===== config.mk =====
export PLATFORM = ihp-sg13g2
export DESIGN_NAME = beta_mem_arbiter
export DESIGN_NICKNAME = d
export VERILOG_FILES = /design/src/rtl/beta_mem_pkg.sv /design/src/rtl/beta_mem_arbiter.sv
export SDC_FILE = /design/constraint.sdc
export NUM_CORES = 1
export LEC_CHECK = 0
export BUFFER_PORTS_ARGS = -buffer_cell sg13g2_buf_2
export CORE_UTILIZATION = 50
export DETAILED_ROUTE_END_ITERATION = 10
export HOLD_SLACK_MARGIN = 0.06
export PLACE_DENSITY_LB_ADDON = 0.08
export REMOVE_ABC_BUFFERS = 1
export SYNTH_ARGS = -nofsm -noshare
export SYNTH_HDL_FRONTEND = slang
export SYNTH_SLANG_ARGS = --single-unit

===== constraint.sdc =====
create_clock -name clk -period 1.4 [get_ports clk]
set_input_delay 0.21 -clock clk [delete_from_list [all_inputs] [get_ports clk]]
set_output_delay 0.21 -clock clk [all_outputs]
set_load 0.005 [all_outputs]

===== src/rtl/beta_mem_pkg.sv =====
// beta_mem_pkg
//   Shared types and constants for the external memory arbiter.
//   arb_state_t : arbiter sequencing states
//   grant_t     : identity of the requester that owns (or last owned) memory
//   LINE_WORDS_DEF : default number of 32-bit words per cache line
package beta_mem_pkg;

    localparam int LINE_WORDS_DEF = 16;

    typedef enum logic [2:0] {
        IDLE,
        FILL_A,
        FILL_B,
        WRITE_B,
        DONE
    } arb_state_t;

    typedef enum logic {
        GRANT_A,
        GRANT_B
    } grant_t;

endpackage


===== src/rtl/beta_mem_arbiter.sv =====
// beta_mem_arbiter
//   Shares the single external memory port between the MMU's instruction-side
//   line fill (requester A) and data-side line fill / single-word write-through
//   (requester B). Line fills are issued as LINE_WORDS sequential word reads;
//   each returned word is streamed back one cycle later with its index.
//   Simultaneous requests are resolved round-robin.
//
// Ports
//   clk, rst                 : clock, synchronous active-high reset
//   a_req/a_addr             : A fill request (held until a_done) and address
//   a_word/_valid/_idx       : registered fill word stream back to A
//   a_done                   : one-cycle completion pulse for A
//   b_req/b_write/b_addr/b_wdata : B request, 1 = single-word write
//   b_word/_valid/_idx       : registered fill word stream back to B
//   b_done                   : one-cycle completion pulse for B
//   MemAddress/MemDataOut/MemDataIn/MemDataReady/MemReadEnable/MemWriteEnable
//                            : external memory port
module beta_mem_arbiter
    import beta_mem_pkg::*;
#(
    parameter int LINE_WORDS = LINE_WORDS_DEF,
    parameter int IDX_W      = $clog2(LINE_WORDS)
) (
    input  logic             clk,
    input  logic             rst,

    input  logic             a_req,
    input  logic [31:0]      a_addr,
    output logic [31:0]      a_word,
    output logic             a_word_valid,
    output logic [IDX_W-1:0] a_word_idx,
    output logic             a_done,

    input  logic             b_req,
    input  logic             b_write,
    input  logic [31:0]      b_addr,
    input  logic [31:0]      b_wdata,
    output logic [31:0]      b_word,
    output logic             b_word_valid,
    output logic [IDX_W-1:0] b_word_idx,
    output logic             b_done,

    output logic [31:0]      MemAddress,
    output logic [31:0]      MemDataOut,
    input  logic [31:0]      MemDataIn,
    input  logic             MemDataReady,
    output logic             MemReadEnable,
    output logic             MemWriteEnable
);

    localparam logic [IDX_W-1:0] LAST_IDX = IDX_W'(LINE_WORDS - 1);

    arb_state_t       state_q, state_d;
    grant_t           last_grant_q, last_grant_d;
    logic [IDX_W-1:0] cnt_q, cnt_d;
    logic [31:0]      base_q, base_d;

    logic [31:0]      a_word_q, a_word_d;
    logic [31:0]      b_word_q, b_word_d;
    logic [IDX_W-1:0] a_idx_q, a_idx_d;
    logic [IDX_W-1:0] b_idx_q, b_idx_d;
    logic             a_vld_q, a_vld_d;
    logic             b_vld_q, b_vld_d;

    logic             grant_a;
    logic             rd_en;
    logic             wr_en;
    logic             unused_base_bits;

    // State and datapath registers.
    always_ff @(posedge clk) begin
        if (rst) begin
            state_q      <= IDLE;
            last_grant_q <= GRANT_B;
            cnt_q        <= '0;
            base_q       <= '0;
            a_word_q     <= '0;
            b_word_q     <= '0;
            a_idx_q      <= '0;
            b_idx_q      <= '0;
            a_vld_q      <= 1'b0;
            b_vld_q      <= 1'b0;
        end else begin
            state_q      <= state_d;
            last_grant_q <= last_grant_d;
            cnt_q        <= cnt_d;
            base_q       <= base_d;
            a_word_q     <= a_word_d;
            b_word_q     <= b_word_d;
            a_idx_q      <= a_idx_d;
            b_idx_q      <= b_idx_d;
            a_vld_q      <= a_vld_d;
            b_vld_q      <= b_vld_d;
        end
    end

    // Next-state logic.
    always_comb begin
        state_d      = state_q;
        last_grant_d = last_grant_q;
        cnt_d        = cnt_q;
        base_d       = base_q;
        a_word_d     = a_word_q;
        b_word_d     = b_word_q;
        a_idx_d      = a_idx_q;
        b_idx_d      = b_idx_q;
        a_vld_d      = 1'b0;
        b_vld_d      = 1'b0;
        grant_a      = 1'b0;

        case (state_q)
            IDLE: begin
                // On a tie the side that did not win last time is served.
                grant_a = a_req && (!b_req || (last_grant_q == GRANT_B));
                if (grant_a) begin
                    state_d      = FILL_A;
                    base_d       = a_addr;
                    last_grant_d = GRANT_A;
                    cnt_d        = '0;
                end else if (b_req) begin
                    if (b_write) begin
                        state_d = WRITE_B;
                    end else begin
                        state_d = FILL_B;
                    end
                    base_d       = b_addr;
                    last_grant_d = GRANT_B;
                    cnt_d        = '0;
                end
            end

            FILL_A, FILL_B: begin
                if (MemDataReady) begin
                    if (state_q == FILL_A) begin
                        a_word_d = MemDataIn;
                        a_idx_d  = cnt_q;
                        a_vld_d  = 1'b1;
                    end else begin
                        b_word_d = MemDataIn;
                        b_idx_d  = cnt_q;
                        b_vld_d  = 1'b1;
                    end
                    cnt_d = cnt_q + IDX_W'(1);
                    // The final word's valid lands in DONE, alongside done.
                    if (cnt_q == LAST_IDX) begin
                        state_d = DONE;
                    end
                end
            end

            WRITE_B: begin
                if (MemDataReady) begin
                    state_d = DONE;
                end
            end

            DONE: begin
                state_d = IDLE;
            end

            default: begin
                state_d = IDLE;
            end
        endcase
    end

    // Enables drop combinationally while rst is high so an abort takes
    // effect in the very cycle reset is sampled.
    assign rd_en = !rst && ((state_q == FILL_A) || (state_q == FILL_B));
    assign wr_en = !rst && (state_q == WRITE_B);

    assign MemReadEnable  = rd_en;
    assign MemWriteEnable = wr_en;
    assign MemAddress     = rd_en ? {base_q[31:IDX_W+2], cnt_q, 2'b00} :
                            wr_en ? {base_q[31:2], 2'b00} : 32'h0;
    assign MemDataOut     = wr_en ? b_wdata : 32'h0;

    assign a_word       = a_word_q;
    assign a_word_idx   = a_idx_q;
    assign a_word_valid = a_vld_q && !rst;
    assign a_done       = !rst && (state_q == DONE) && (last_grant_q == GRANT_A);

    assign b_word       = b_word_q;
    assign b_word_idx   = b_idx_q;
    assign b_word_valid = b_vld_q && !rst;
    assign b_done       = !rst && (state_q == DONE) && (last_grant_q == GRANT_B);

    // Byte-offset bits of the latched address are never driven onto the bus.
    assign unused_base_bits = ^base_q[1:0];

endmodule


===== ihp-sg13g2_excerpts/config.mk =====
# Excerpt of ihp-sg13g2/config.mk
# A value set with ?= is a default, which the design's own settings replace.
export DONT_USE_CELLS += \
sg13g2_lgcp_1 \
sg13g2_sighold \
sg13g2_slgcp_1 \
sg13g2_dfrbp_2
export IO_PLACER_V ?= Metal2
export IO_PLACER_H ?= Metal3
export CORE_MARGIN ?= 17.5
export PLACE_DENSITY ?= 0.65
export MIN_ROUTING_LAYER    ?= Metal2
export MAX_ROUTING_LAYER    ?= Metal5

===== ihp-sg13g2_excerpts/tech.lef =====
# Excerpt of ihp-sg13g2/lef/sg13g2_tech.lef
LAYER Metal2
  TYPE ROUTING ;
  DIRECTION VERTICAL ;
  PITCH 0.48 ;
  WIDTH 0.20 ;
END Metal2
LAYER Metal3
  TYPE ROUTING ;
  DIRECTION HORIZONTAL ;
  PITCH 0.42 ;
  WIDTH 0.20 ;
END Metal3
LAYER Metal4
  TYPE ROUTING ;
  DIRECTION VERTICAL ;
  PITCH 0.48 ;
  WIDTH 0.20 ;
END Metal4
LAYER Metal5
  TYPE ROUTING ;
  DIRECTION HORIZONTAL ;
  PITCH 0.42 ;
  WIDTH 0.20 ;
END Metal5
# Excerpt of ihp-sg13g2/lef/sg13g2_stdcell.lef
SITE CoreSite
  CLASS CORE ;
  SIZE 0.48 BY 3.78 ;
END CoreSite

===== ihp-sg13g2_excerpts/setRC.tcl =====
# Excerpt of ihp-sg13g2/setRC.tcl
# kohm/um and pF/um, for estimates until the routed wires are extracted.
set_layer_rc -layer Metal2 -resistance 2.53519E-03 -capacitance 1.69121E-04
set_layer_rc -layer Metal3 -resistance 1.54329E-03 -capacitance 1.82832E-04
set_layer_rc -layer Metal4 -resistance 6.31424E-04 -capacitance 1.66454E-04
set_layer_rc -layer Metal5 -resistance 6.84051E-04 -capacitance 8.57431E-05
set_wire_rc -signal -resistance 2.07259E-03 -capacitance 1.73072E-04
set_wire_rc -clock -resistance 2.48603E-03 -capacitance 1.44812E-04

===== ihp-sg13g2_excerpts/cells.lib =====
/* An excerpt, not the whole library; the values are those that the flow read. Cells: for some kinds
   of gate, the type with the most instances after synthesis (run 1). It also covers part of the
   worst setup path after synthesis (run 1). Delay tables are given for some arcs of that path, cut
   to the rows and columns near its slews and loads. Further tables are examples, with their first
   few index points only. Other cells, attributes and tables are omitted. */
/* ihp-sg13g2/lib/sg13g2_stdcell_typ_1p20V_25C.lib */
library (sg13g2_stdcell_typ_1p20V_25C) {
  delay_model : table_lookup;
  capacitive_load_unit (1,pf);
  leakage_power_unit : "1pW";
  time_unit : "1ns";
  voltage_unit : "1V";
  nom_temperature : 25;
  nom_voltage : 1.2;
  operating_conditions (sg13g2_stdcell_typ_1p20V_25C) {
    process : 1;
    temperature : 25;
    voltage : 1.2;
  }
  lu_table_template (TIMING_DELAY_7x7ds1) {
    variable_1 : input_net_transition;
    variable_2 : total_output_net_capacitance;
  }
  power_lut_template (passive_POWER_7x1ds1) {
    variable_1 : input_transition_time;
  }
  cell (sg13g2_a21oi_1) {
    area : 9.072;
    cell_leakage_power : 114.477;
    pin (Y) {
      direction : "output";
      function : "!((A1*A2)+B1)";
    }
    pin (A1) {
      direction : "input";
      capacitance : 0.00301392;
      rise_capacitance : 0.00298592;
      fall_capacitance : 0.00304192;
    }
    pin (A2) {
      direction : "input";
      capacitance : 0.00304949;
      rise_capacitance : 0.00309582;
      fall_capacitance : 0.00300316;
    }
    pin (B1) {
      direction : "input";
      capacitance : 0.00287829;
      rise_capacitance : 0.0029488;
      fall_capacitance : 0.00280779;
    }
  }
  cell (sg13g2_and2_1) {
    area : 9.072;
    pin (X) {
      direction : "output";
      function : "(A*B)";
      timing () {
        related_pin : "B";
        timing_sense : positive_unate;
        timing_type : combinational;
        cell_rise (TIMING_DELAY_7x7ds1) {
          index_1 ("0.0186, 0.0966, 0.174");
          index_2 ("0.001, 0.0234");
          values ( \
            "0.0708644, 0.139707", \
            "0.101782, 0.171414", \
            "0.12286, 0.19369" \
          );
        }
      }
    }
    pin (A) {
      direction : "input";
      capacitance : 0.00254256;
      rise_capacitance : 0.00254437;
      fall_capacitance : 0.00254074;
    }
    pin (B) {
      direction : "input";
      capacitance : 0.00253612;
      rise_capacitance : 0.0025895;
      fall_capacitance : 0.00248274;
    }
  }
  cell (sg13g2_buf_2) {
    area : 9.072;
    pin (X) {
      direction : "output";
      function : "A";
      timing () {
        related_pin : "A";
        timing_sense : positive_unate;
        timing_type : combinational;
        cell_rise (TIMING_DELAY_7x7ds1) {
          index_1 ("0.0966, 0.174");
          index_2 ("0.001, 0.0468");
          values ( \
            "0.0935084, 0.164723", \
            "0.117733, 0.190429" \
          );
        }
        cell_fall (TIMING_DELAY_7x7ds1) {
          index_1 ("0.0186, 0.0966, 0.174");
          index_2 ("0.001, 0.0468, 0.078");
          values ( \
            "0.0610477, 0.122568, 0.157706", \
            "0.0973287, 0.160149, 0.195372", \
            "0.121182, 0.185907, 0.221283" \
          );
        }
      }
    }
    pin (A) {
      direction : "input";
      capacitance : 0.00261926;
      rise_capacitance : 0.002663;
      fall_capacitance : 0.00257552;
    }
  }
  cell (sg13g2_dfrbpq_1) {
    area : 48.9888;
    cell_leakage_power : 510.516;
    pin (Q) {
      direction : "output";
      function : "IQ";
    }
    pin (CLK) {
      direction : "input";
      capacitance : 0.00276968;
      rise_capacitance : 0.00296935;
      fall_capacitance : 0.00253673;
      internal_power () {
        rise_power (passive_POWER_7x1ds1) {
          index_1 ("0.0186, 0.0966, 0.174");
          values ( \
            "0.0110468, 0.0106605, 0.0106869" \
          );
        }
      }
    }
    pin (D) {
      direction : "input";
      capacitance : 0.00141962;
      rise_capacitance : 0.00140953;
      fall_capacitance : 0.00142972;
    }
    pin (RESET_B) {
      direction : "input";
      capacitance : 0.00508666;
      rise_capacitance : 0.00509659;
      fall_capacitance : 0.00507838;
    }
    ff (IQ,IQN) {
      clear : "RESET_B'";
      clocked_on : "CLK";
      next_state : "D";
    }
  }
  cell (sg13g2_nand2_1) {
    area : 7.2576;
    cell_leakage_power : 81.2456;
    pin (Y) {
      direction : "output";
      function : "!(A*B)";
    }
    pin (A) {
      direction : "input";
      capacitance : 0.00288593;
      rise_capacitance : 0.00292764;
      fall_capacitance : 0.00284422;
    }
    pin (B) {
      direction : "input";
      capacitance : 0.00297812;
      rise_capacitance : 0.00309603;
      fall_capacitance : 0.0028602;
    }
  }
  cell (sg13g2_nor2_2) {
    area : 10.8864;
    pin (Y) {
      direction : "output";
      function : "!(A+B)";
      timing () {
        related_pin : "A";
        timing_sense : negative_unate;
        timing_type : combinational;
        cell_rise (TIMING_DELAY_7x7ds1) {
          index_1 ("0.0186, 0.0966, 0.174");
          index_2 ("0.001, 0.0234, 0.039");
          values ( \
            "0.0393946, 0.106203, 0.15156", \
            "0.0627281, 0.136898, 0.183051", \
            "0.0745904, 0.16073, 0.209575" \
          );
        }
      }
    }
    pin (A) {
      direction : "input";
      capacitance : 0.00580332;
      rise_capacitance : 0.0057576;
      fall_capacitance : 0.00584904;
    }
    pin (B) {
      direction : "input";
      capacitance : 0.00560432;
      rise_capacitance : 0.00575112;
      fall_capacitance : 0.00545751;
    }
  }
  cell (sg13g2_or2_1) {
    area : 9.072;
    pin (X) {
      direction : "output";
      function : "(A+B)";
      timing () {
        related_pin : "B";
        timing_sense : positive_unate;
        timing_type : combinational;
        cell_fall (TIMING_DELAY_7x7ds1) {
          index_1 ("0.0186, 0.0966");
          index_2 ("0.001, 0.0234, 0.039");
          values ( \
            "0.0860163, 0.150795, 0.186651", \
            "0.117977, 0.183621, 0.219802" \
          );
        }
      }
    }
    pin (A) {
      direction : "input";
      capacitance : 0.00246875;
      rise_capacitance : 0.0024593;
      fall_capacitance : 0.00247819;
    }
    pin (B) {
      direction : "input";
      capacitance : 0.00229712;
      rise_capacitance : 0.00234896;
      fall_capacitance : 0.00224527;
    }
  }
}

## Cells and area after synthesis (run 1), for the excerpt's cell types

Cells by type:

| library cell | count | area (µm²) |
|---|---|---|
| nand2_1 | 147 | 1066.9 |
| dfrbpq_1 | 112 | 5486.7 |
| a21oi_1 | 110 | 997.9 |
| and2_1 | 60 | 544.3 |
| buf_2 | 17 | 154.2 |
| or2_1 | 3 | 27.2 |
| nor2_2 | 2 | 21.8 |
| types not in the excerpt (22) | 267 | 2480.1 |
| total | 718 | 10779.2 |

## Cell delays on the worst setup path before layout (run 1)

No wires, ideal clock.

- Path kind: input to output
- Input arrival: 0.2100 ns

Arc by arc:

| library cell | pins | edge in and out | slew at the input (ns) | fanout | load (pF) | cell delay (ns) | arrival at the output (ns) |
|---|---|---|---|---|---|---|---|
| buf_4 | A to X | fall to fall | 0.0000 | 10 | 0.0246 | 0.0698 | 0.2798 |
| or2_1 | B to X | fall to fall | 0.0330 | 1 | 0.0026 | 0.0965 | 0.3763 |
| buf_2 | A to X | fall to fall | 0.0271 | 4 | 0.0173 | 0.0870 | 0.4633 |
| nor2_2 | A to Y | fall to rise | 0.0396 | 8 | 0.0209 | 0.1067 | 0.5699 |
| buf_2 | A to X | rise to rise | 0.1060 | 10 | 0.0259 | 0.1353 | 0.7052 |
| and2_1 | B to X | rise to rise | 0.0656 | 1 | 0.0050 | 0.1019 | 0.8071 |

- Arrival: 0.8071 ns
- Data required time: 1.1900 ns
- Slack: 0.3829 ns

==> impl_metrics.json, run 1 <==
{
  "fanout_violations": 1,
  "max-slew-margin-rel_pct": 89.31,
  "number_of_failing_setup_endpoints_in_the_final_timing_report": 0,
  "post-synth-top-area-fraction_pct": 50.90,
  "antenna_left": 0,
  "routed_wire_length_per_instance_um": 22.92,
  "internal_power_mw": 8.060,
  "finalClockSkew_ns": 0.005877,
  "ys_seq_elements": 112,
  "criticalPathCategory": "flop to output pin",
  "worstPathRequired_ns": 1.19,
  "design.die.area_um2": 33060,
  "final_layout_size_suffix_gt1_share_pct": 27.51,
  "cts_hold_buf": 0,
  "final_net_count": 1292,
  "cts_sinks": 112,
  "port_buffers": 269,
  "syn-mean-instance-area_um2": 15.01,
  "p_leak_nw": 457.2,
  "clock_tree.buffer_depth": 2,
  "comb_power_share_pct": 24.2,
  "critical_path.reg2reg.startpoint": "state_q[1]",
  "num_tap_cells": 0,
  "crit-reg2reg-capture": "base_q[15]",
  "layout.cell_area.non_filler_um2": 15090,
  "wl_metal2_um": 14560,
  "failing_checks": "fanout limit",
  "grt_start_max_net_pins": 17,
  "drt-pass1-iter-count": 4,
  "finalCriticalPeriod_ns": 1.337,
  "drtIter0Drc": 284,
  "highest-signal-layer": "Metal4",
  "hold_start": "MemDataIn[21]",
  "ioPinCount": 276,
  "cts.htree.levels": 4,
  "cts-root-buf": "sg13g2_buf_8",
  "gr-usage-all-layers_pct": 10.57,
  "grt-ovfl-total": 0,
  "synth_warnings": 1,
  "vias_in_the_first_global_route": 6070,
  "timing.critical_path.arrival_ns": 1.13,
  "holdPathStages": 3,
  "clkTransAtPathRegs_ns": 0.03,
  "switching_share_pct": 23.37,
  "status": "complete, but fails checks",
  "wirelength_um": 26500,
  "avgViaCountPerCell": 5.040,
  "metal3_wire_length_um": 11630,
  "placement_rows": 38,
  "number_of_maximum_capacitance_constraint_violations": 0,
  "setup.worst_path.start_class": "flop",
  "achievable-frequency_ghz": 0.7478,
  "hpwl_um": 22000,
  "hold_path_end": "b_word[21]",
  "power_frac_clock_pct": 24.4,
  "num_vias": 5826,
  "fp.dieH_um": 181.8,
  "seqPwrFrac_pct": 51.4,
  "synth_cell_types": 29,
  "rrSetupSlack_ns": 0.14,
  "max-vdd-ir-drop_mv": 32.08,
  "worst_slew_pin_slew_ns": 0.2681,
  "post_synth_instance_area_um2": 10780,
  "gpl.final_weighted_congestion": 0.5752,
  "power.density_cell_area_nw_per_um2": 697.0,
  "floorplan.initialDensity_pct": 51.26,
  "setup_repair_after_global_routing_missed_its_margin": "yes",
  "final_hold_violation_count": 0,
  "p_sw_mw": 2.458,
  "post-synth-top-count-cell": "sg13g2_nand2_1",
  "postSynthCellCount": 718,
  "clock_tree_from_tritoncts": "done",
  "timing.final.max_slew_violations": 0,
  "synth_top_cells_by_count": "sg13g2_nand2_1, sg13g2_dfrbpq_1, sg13g2_a21oi_1",
  "synth-main-ff-cell": "sg13g2_dfrbpq_1",
  "core_area_um2": 21030,
  "synth.largest_area_cell": "sg13g2_dfrbpq_1",
  "fp.dieW_um": 181.8,
  "ys_seq_area_share_pct": 50.90,
  "areaGrowthSynthToFinish_pct": 40.01,
  "ys_top_cells_by_area": "sg13g2_dfrbpq_1, sg13g2_nand2_1, sg13g2_a21oi_1",
  "finalCoreUtilization_pct": 71.77,
  "diodes": 0,
  "total_metal4_wirelength_after_detailed_routing_um": 305,
  "placed_cell_area_um2": 14130,
  "path_max_fanout": 8,
  "timing.hold.worst.class": "primary input to flop",
  "drc_errors": 0,
  "worstSetupEndpointType": "output pin",
  "cts_buffers": 17,
  "number_of_antenna_violations_at_the_first_check_in_global_routing": 0,
  "insertion_delay_ns": 0.30,
  "min_period_over_period_pct": 95.52,
  "grt_pass1_wl_um": 40060,
  "reg2regPathDepth": 7
}
critical path, cell delays in order (launching register included):
cell and delay (ns):
sg13g2_dfrbpq_2 0.19, sg13g2_buf_1 0.10, sg13g2_nor2_1 0.14, sg13g2_nor2_2 0.07, sg13g2_buf_8 0.09, sg13g2_buf_4 0.09
sg13g2_and2_1 0.08, sg13g2_buf_2 0.08
how the worst max path moves through the flow:
stage / start / to / slack (ns) / depth (start not counted)
6_report: state_q[0] / MemAddress[19] / 0.06 / 7
3_5_place_dp: rst / MemAddress[28] / 0.09 / 7
2_1_floorplan: state_q[1] / b_word[0] / -0.78 / 4
4_1_cts: state_q[0] / MemAddress[16] / -0.04 / 6
3_3_place_gp: rst / MemDataOut[20] / 0.09 / 7
5_1_grt: state_q[0] / MemAddress[28] / -0.02 / 7
registers in the layout, indices dropped and copies added, names as in the netlist:
register	cells
a_word	32
b_word	32
base_q	30
a_word_idx	4
b_word_idx	4
cnt_q	4
state_q	3
a_vld_q	1
b_vld_q	1
last_grant_q	1
cell type report:
cell class                      instances  area [um^2]
Clock buffer                           17        749.3
Fill cell                            1066         5937
Inverter                               40        217.7
Multi-Input combinational cell        498         4393
Sequential cell                       112         5492
Tie cell                              114        827.4
Timing Repair Buffer                  375         3413
cell families (layout without fill, tap and decap cells):
| kind of cell | Yosys count | in the layout | synth area share, % |
|---|---|---|---|
| mux | 2 | 2 | 0.3366 |
| xor+xnor | 1 | 1 | 0.1347 |
| compound gates | 123 | 123 | 10.54 |
| flops | 112 | 112 | 50.90 |
| buf+inv | 106 | 432 | 8.349 |
| other cells | 2 | 114 | 0.1347 |
| simple gates | 372 | 372 | 29.61 |
placed cells by master, fill, tap and decap left out, types with 2 or more instances in the layout:
cell type	Yosys	final
sg13g2_buf_2	17	277
sg13g2_nor4_1	6	5
sg13g2_dfrbpq_2	0	3
sg13g2_a22oi_1	5	5
sg13g2_o21ai_1	5	5
sg13g2_and3_1	31	31
sg13g2_buf_8	7	9
sg13g2_and2_1	60	60
sg13g2_buf_1	34	82
sg13g2_buf_4	8	8
sg13g2_mux2_1	2	2
sg13g2_or2_1	3	3
sg13g2_nor3_1	67	67
sg13g2_dfrbpq_1	112	109
sg13g2_tielo	1	2
sg13g2_nor2b_1	7	7
sg13g2_a21o_1	3	3
sg13g2_nor2_1	36	35
sg13g2_nand2b_1	6	6
sg13g2_inv_1	40	40
sg13g2_buf_16	0	16
sg13g2_nor2_2	2	3
sg13g2_nand2_1	147	147
sg13g2_nand3_1	3	3
sg13g2_a21oi_1	110	110
sg13g2_tiehi	1	112
timing repair:
item	in CTS	in global routing
endpoints found under the setup margin	56	54
resized for setup	12	13
setup buffers	4	6
pin swaps	2	2
metrics by stage:
| step | total power, mW | setup TNS [ns] | setup slack, ns | std cells | hold slack (ns) |
|---|---|---|---|---|---|
| after floorplan | 6.700 | -34.58 | -0.7834 | 764 | 0.2627 |
| after global placement | 7.791 | 0 | 0.09472 | 1129 | 0.2860 |
| after detailed placement | 7.835 | 0 | 0.08530 | 1129 | 0.2904 |
| after CTS | 10.49 | -0.3353 | -0.03550 | 1150 | 0.06795 |
| after global routing | 11.02 | -0.2229 | -0.01947 | 1156 | 0.06226 |
| final | 10.52 | 0 | 0.06274 | 1156 | 0.08743 |
per-layer routing:
| layer | global-route usage, % | vias up |
|---|---|---|
| Metal5 | 0 | - |
| Metal4 | 0.04076 | 0 |
| Metal3 | 16.59 | 78 |
| Metal2 | 26.78 | 2557 |
| Metal1 | - | 3191 |
power by group through the flow:
stage	logic (mW)	clock network (mW)	registers (mW)
6_report	2.54	2.57	5.41
3_3_place_gp	2.34	0	5.45
4_1_cts	2.44	2.61	5.43
3_5_place_dp	2.37	0	5.47
5_1_grt	2.84	2.72	5.46
2_1_floorplan	1.28	0	5.42
Power figures use the tool's default switching activity.
==> run 2: changes to the inputs <==
--- a/config.mk
+++ b/config.mk
@@ -6,11 +6,12 @@
 export NUM_CORES = 1
 export LEC_CHECK = 0
 export BUFFER_PORTS_ARGS = -buffer_cell sg13g2_buf_2
-export CORE_UTILIZATION = 50
+export CORE_UTILIZATION = 54
 export DETAILED_ROUTE_END_ITERATION = 10
 export HOLD_SLACK_MARGIN = 0.06
 export PLACE_DENSITY_LB_ADDON = 0.08
 export REMOVE_ABC_BUFFERS = 1
+export SETUP_SLACK_MARGIN = 0.4
 export SYNTH_ARGS = -nofsm -noshare
 export SYNTH_HDL_FRONTEND = slang
 export SYNTH_SLANG_ARGS = --single-unit
==> constraint.sdc (replaced) <==
create_clock -name clk -period 1.7 [get_ports clk]
set_input_delay 0.255 -clock clk [delete_from_list [all_inputs] [get_ports clk]]
set_output_delay 0.255 -clock clk [all_outputs]
set_load 0.005 [all_outputs]
==> run 2 against run 1 <==
  * The run still ends with fanout limit unresolved
  * Setup slack better by 0.31 ns
  * Sequential share of layout area fell by 0.083 points
  * Clock power is 17% lower
  * Via count grew 3.2%
  * Count of clock-buffer cells in the layout unchanged
  * Die area shrank 6.0%
  * Core utilization up 5.1 points
  * First-iteration DRC count increased by 21%
  * Register-to-register slack gained 0.30 ns
  * Critical path depth decreased by 1
  * Cell area up 0.23%
  * Critical path type unchanged
  * Highest routed layer unchanged
==> impl_metrics.json, run 2 (synthesis results as in run 1) <==
{
  "finalClockSkew_ns": 0.01008,
  "cts_buffers": 17,
  "highest-signal-layer": "Metal4",
  "setup.worst_path.start_class": "flop",
  "fanout_violations": 1,
  "metal3_wire_length_um": 11670,
  "areaGrowthSynthToFinish_pct": 40.33,
  "final_layout_size_suffix_gt1_share_pct": 27.96,
  "num-fill-cells": 925,
  "cts_hold_buf": 0,
  "total_metal4_wirelength_after_detailed_routing_um": 601,
  "layout.cells.most_common": "sg13g2_buf_2",
  "core_area_um2": 19670,
  "worstSetupEndpointType": "output pin",
  "switching_share_pct": 23.74,
  "p_leak_nw": 376.6,
  "insertion_delay_ns": 0.29,
  "number_of_maximum_capacitance_constraint_violations": 0,
  "drt-pass1-iter-count": 4,
  "timing.critical_path.arrival_ns": 1.07,
  "critical_path.reg2reg.startpoint": "state_q[1]",
  "sequential_area_um2": 5492,
  "vias_in_the_first_global_route": 6212,
  "max-vdd-ir-drop_mv": 8.134,
  "cts.htree.levels": 4,
  "diodes": 0,
  "routed_wire_length_per_instance_um": 23.06,
  "timing.hold.worst.class": "primary input to flop",
  "gpl.final_weighted_congestion": 0.5472,
  "grt_start_max_net_pins": 17,
  "design.die.area_um2": 31080,
  "crit_path_top_delay_cell": "sg13g2_dfrbpq_2",
  "fp.dieH_um": 176.3,
  "hpwl_um": 21240,
  "clock_tree_from_tritoncts": "done",
  "internal_power_mw": 6.641,
  "failing_checks": "fanout limit",
  "clock_tree.buffer_depth": 2,
  "most-common-layout-cells": "sg13g2_buf_2, sg13g2_nand2_1, sg13g2_tiehi, sg13g2_a21oi_1, sg13g2_dfrbpq_1",
  "floorplan.initialDensity_pct": 54.80,
  "critical_path.cell_chain": "buf_8 -> xnor2_1 -> nor2_2 -> a22oi_1 -> inv_1 -> buf_2",
  "wl_metal2_um": 14460,
  "avgViaCountPerCell": 5.188,
  "number_of_failing_setup_endpoints_in_the_final_timing_report": 0,
  "final_cells": 1159,
  "p_sw_mw": 2.067,
  "final_net_count": 1295,
  "timing.final.max_slew_violations": 0,
  "critical_path_s_largest_stage_delay_ns": 0.22,
  "drtIter0Drc": 344,
  "comb_power_share_pct": 24.2,
  "ioPinCount": 276,
  "clkTransAtPathRegs_ns": 0.03,
  "seqPwrFrac_pct": 51.3,
  "multiInputGateArea_um2": 4413,
  "startpoint": "state_q[1]",
  "setup_repair_after_global_routing_missed_its_margin": "yes",
  "achievable-frequency_ghz": 0.7531,
  "drc_errors": 0,
  "final_hold_violation_count": 0,
  "worst-path-buf-inv": 3,
  "power_frac_clock_pct": 24.5,
  "antenna_left": 0,
  "worst_slew_pin_slew_ns": 0.2238,
  "grt_pass1_wl_um": 40350,
  "placedCellCount": 1121,
  "grt-ovfl-total": 0,
  "criticalPathCategory": "flop to output pin",
  "wirelength_um": 26730,
  "fp.dieW_um": 176.3,
  "gr-usage-all-layers_pct": 11.27,
  "worstPathRequired_ns": 1.44,
  "placement_rows": 37,
  "number_of_antenna_violations_at_the_first_check_in_global_routing": 0,
  "cts_sinks": 112,
  "num_vias": 6013,
  "path_max_fanout": 6,
  "power_mw": 8.708,
  "min_period_over_period_pct": 78.11,
  "max-slew-margin-rel_pct": 91.08,
  "power.density_cell_area_nw_per_um2": 575.7,
  "cts-root-buf": "sg13g2_buf_8",
  "port_buffers": 269,
  "status": "complete, but fails checks",
  "hold_start": "MemDataIn[18]",
  "num_tap_cells": 0,
  "finalCriticalPeriod_ns": 1.328,
  "crit_family": "buffers and inverters"
}
[run 2: changes by cell type in the layout (fill, tap and decap cells not counted), sizes merged]
cell	previous run	this run
buf	392	395
[run 2: per-stage QoR]
step           setup TNS (ns)  hold WS, ns  util, %  setup WS [ns]  area (um^2)
5_1_grt                     0       0.1066    76.90         0.2909        15130
4_1_cts                     0       0.1197    76.07         0.3579        14960
2_1_floorplan          -17.40       0.2788        -        -0.4834        10910
3_5_place_dp                0       0.2890    71.28         0.2568        14020
6_report                    0       0.1370    76.90         0.3721        15130
3_3_place_gp                0       0.2841    71.28         0.2690        14020
[run 2: layout make-up]
class,instances,share of cell area [%]
sequential,112,36.31
clock buffer,17,4.954
timing repair buffer,378,22.66
tie,114,5.470
multi-input combinational,498,29.17
inverter,40,1.439
[run 2: path summary, 6_finish.rpt]
kind                                 endpoint  slack [ns]  cells after the start
worst min-delay path               a_word[18]        0.14                      3
worst max register to register      base_q[3]        0.44                      7
worst max-delay path            MemAddress[2]        0.37                      6
worst min register to register     b_word[29]        0.29                      2
[run 2: worst register-to-register path, stage by stage, from the launching register on]
cell and delay, ns:
sg13g2_dfrbpq_2 0.22, sg13g2_buf_8 0.09, sg13g2_buf_1 0.11, sg13g2_nor3_2 0.16
sg13g2_nand2_2 0.17, sg13g2_buf_1 0.17, sg13g2_nor3_1 0.17, sg13g2_nor3_1 0.06
[run 2: per-layer routing]
layer	up-vias	global-route usage, %
Metal1	3198	-
Metal2	2695	28.64
Metal3	120	17.62
Metal4	0	0
Metal5	-	0
[run 2: power groups by stage]
stage               Sequential [mW]  Clock, mW  Combinational, mW
detailed placement             4.49          0               1.90
finish                         4.46       2.13               2.11
CTS                            4.47       2.17               2.01
global route                   4.50       2.27               2.35
global placement               4.48          0               1.87
floorplan                      4.47          0               1.05
[run 2: timing repair]
action,CTS,global route
setup endpoints to repair,79,107
setup buffers,9,12
resized for setup,19,12
pin swaps,8,6
gates cloned,0,0
==> run 3: changes to the inputs <==
--- a/config.mk
+++ b/config.mk
@@ -5,8 +5,9 @@
 export SDC_FILE = /design/constraint.sdc
 export NUM_CORES = 1
 export LEC_CHECK = 0
+export ABC_AREA = 1
 export BUFFER_PORTS_ARGS = -buffer_cell sg13g2_buf_2
-export CORE_UTILIZATION = 54
+export CORE_UTILIZATION = 49
 export DETAILED_ROUTE_END_ITERATION = 10
 export HOLD_SLACK_MARGIN = 0.06
 export PLACE_DENSITY_LB_ADDON = 0.08
==> constraint.sdc (replaced) <==
create_clock -name clk -period 1.3 [get_ports clk]
set_input_delay 0.195 -clock clk [delete_from_list [all_inputs] [get_ports clk]]
set_output_delay 0.195 -clock clk [all_outputs]
set_load 0.005 [all_outputs]
==> run 3 against run 2 <==
  * The flow finishes with violations (fanout limit, setup timing)
  * Register-to-register slack got worse by 0.41 ns
  * Non-clock buffer count increased by 14
  * Area after synthesis decreased by 5.2%
  * Core utilization increased by 0.25 points
  * Largest power group unchanged
==> impl_metrics.json, run 3 <==
{
  "gpl.final_weighted_congestion": 0.5642,
  "fp.dieH_um": 179.4,
  "vias_in_the_first_global_route": 5795,
  "port_buffers": 269,
  "grt_pass1_wl_um": 38400,
  "finalClockSkew_ns": 0.008985,
  "core_area_um2": 20140,
  "post-synth-top-area-fraction_pct": 53.70,
  "final_layout_size_suffix_gt1_share_pct": 35.31,
  "placement.setup.worst_slack_ns": 0.05050,
  "cts.htree.levels": 4,
  "power_mw": 12.66,
  "clock_tree_from_tritoncts": "done",
  "max-vdd-ir-drop_mv": 13.51,
  "layout_setup_ws_ns": -0.02663,
  "number_of_failing_setup_endpoints_in_the_final_timing_report": 15,
  "timing.hold.worst.class": "primary input to flop",
  "p_leak_nw": 407.5,
  "achievable-frequency_ghz": 0.7538,
  "crit_path_top_delay_cell": "sg13g2_dfrbpq_2",
  "status": "complete, but fails checks",
  "drt-pass1-iter-count": 5,
  "gr-usage-all-layers_pct": 10.50,
  "worstSetupEndpointType": "output pin",
  "hold_path_end": "base_q[28]",
  "syn-mean-instance-area_um2": 15.41,
  "crit-reg2reg-capture": "a_word[5]",
  "finalCriticalPeriod_ns": 1.327,
  "layout.cell_area.non_filler_um2": 15540,
  "cts_hold_buf": 0,
  "postSynthCellCount": 663,
  "path_max_fanout": 8,
  "synth_warnings": 1,
  "placed_cell_area_um2": 13760,
  "criticalPathCategory": "flop to output pin",
  "avgViaCountPerCell": 5.054,
  "cts_buffers": 17,
  "routed_wire_length_per_instance_um": 23.37,
  "setup_repair_after_global_routing_missed_its_margin": "yes",
  "ys_seq_area_share_pct": 53.70,
  "hpwl_um": 20780,
  "synth_top_cells_by_count": "sg13g2_o21ai_1, sg13g2_a21oi_1, sg13g2_dfrbpq_1",
  "worstPathRequired_ns": 1.11,
  "grt-ovfl-total": 0,
  "areaGrowthSynthToFinish_pct": 52.09,
  "number_of_antenna_violations_at_the_first_check_in_global_routing": 0,
  "diodes": 0,
  "critical_path.cell_chain": "nand2_2 -> nor2_2 -> nand2_2 -> buf_8 -> buf_16 -> buf_16 -> nor2b_1 -> buf_2",
  "synth.largest_area_cell": "sg13g2_dfrbpq_1",
  "rrSetupSlack_ns": 0.03,
  "num_vias": 5696,
  "grt_start_max_net_pins": 17,
  "hold_start": "b_addr[28]",
  "drtIter0Drc": 287,
  "min_period_over_period_pct": 102.0,
  "worst_hold_slack_ns": 0.07813,
  "cts-root-buf": "sg13g2_buf_8",
  "final_net_count": 1263,
  "most-common-layout-cells": "sg13g2_buf_2, sg13g2_o21ai_1, sg13g2_tiehi, sg13g2_dfrbpq_1, sg13g2_a21oi_1",
  "floorplan.initialDensity_pct": 50.73,
  "ys_seq_elements": 112,
  "finalCoreUtilization_pct": 77.15,
  "clkTransAtPathRegs_ns": 0.03,
  "insertion_delay_ns": 0.30,
  "failing_checks": "fanout limit, setup timing",
  "placement_rows": 37,
  "ioPinCount": 276,
  "cts_sinks": 112,
  "post_synth_instance_area_um2": 10220,
  "fanout_violations": 1,
  "worst_slew_pin_slew_ns": 0.1998,
  "layout.cells.most_common": "sg13g2_buf_2",
  "final_hold_violation_count": 0,
  "wirelength_um": 26340,
  "clock_tree.buffer_depth": 2,
  "reg2regPathDepth": 8,
  "setup.worst_path.start_class": "flop",
  "number_of_maximum_capacitance_constraint_violations": 0,
  "num_tap_cells": 0,
  "timing.critical_path.arrival_ns": 1.13,
  "fp.dieW_um": 179.4,
  "post-synth-top-count-cell": "sg13g2_o21ai_1",
  "timing.final.max_slew_violations": 0,
  "num-fill-cells": 906,
  "antenna_left": 0,
  "power.density_cell_area_nw_per_um2": 814.8,
  "synth_cell_types": 26,
  "max-slew-margin-rel_pct": 92.03,
  "synth-main-ff-cell": "sg13g2_dfrbpq_1",
  "holdPathStages": 3,
  "critical_path.reg2reg.startpoint": "state_q[1]",
  "design.die.area_um2": 32180,
  "ys_top_cells_by_area": "sg13g2_dfrbpq_1, sg13g2_o21ai_1, sg13g2_a21oi_1",
  "critical_path_s_largest_stage_delay_ns": 0.21,
  "drc_errors": 0
}
==> run 3: worst max path at each step <==
stage	cells after the start	startpoint	end	slack (ns)
final	8	state_q[1]	MemDataOut[21]	-0.03
after global routing	8	state_q[1]	MemDataOut[21]	-0.08
after CTS	8	state_q[1]	MemDataOut[1]	0.004
after detailed placement	8	state_q[1]	MemDataOut[2]	0.05
after global placement	8	a_req	base_q[10]	0.14
after floorplan	5	rst	MemAddress[2]	-1.58
==> run 3: layout make-up <==
cell class,count,area [um^2],area share (%)
inverters,89,495.3,3.188
multi-input cells,403,3841,24.72
clock buffers,17,749.3,4.823
repair buffers,392,4133,26.60
tie cells,114,827.4,5.325
flip-flops and latches,112,5492,35.35
==> run 3: per-layer routing <==
| layer | track usage (%) | wire, um | up-vias |
|---|---|---|---|
| Metal1 | - | - | 3077 |
| Metal2 | 26.28 | 14150 | 2532 |
| Metal3 | 16.67 | 11680 | 85 |
| Metal4 | 0 | 490 | 2 |
| Metal5 | 0 | 16 | - |
==> run 3: kinds of logic (layout without fill, tap and decap cells) <==
group                     after synthesis  in the layout  share of synthesized area [%]
and+or+nand+nor                       171            171                          15.29
other                                   2            114                         0.1421
buffers and inverters                 146            498                          10.07
AOI/OAI and AO/OA                     230            230                          20.51
xor gates and xnor gates                2              2                         0.2841
DFF                                   112            112                          53.70
==> run 3: per-stage QoR <==
step,setup TNS [ns],std cells
after global routing,-3.578,1127
after CTS,0,1124
after floorplan,-159.59,718
final,-0.07701,1127
after detailed placement,0,1085
after global placement,0,1084
==> run 3: timing repair <==
| item | CTS | global route |
|---|---|---|
| resized for setup | 75 | 51 |
| pin swaps | 12 | 10 |
| setup endpoints to repair | 176 | 179 |
| setup buffers | 22 | 3 |
==> run 3: worst max-delay path, delay by kind of cell (launching register included) <==
family	cells	cell delay, ns
simple gates	4	0.27
buf+inv	4	0.36
flops	1	0.21
==> run 3: where the power goes <==
group	switching, mW	internal [mW]
combinational	1.73	1.90
clock	0.951	1.84
sequential	0.313	5.93
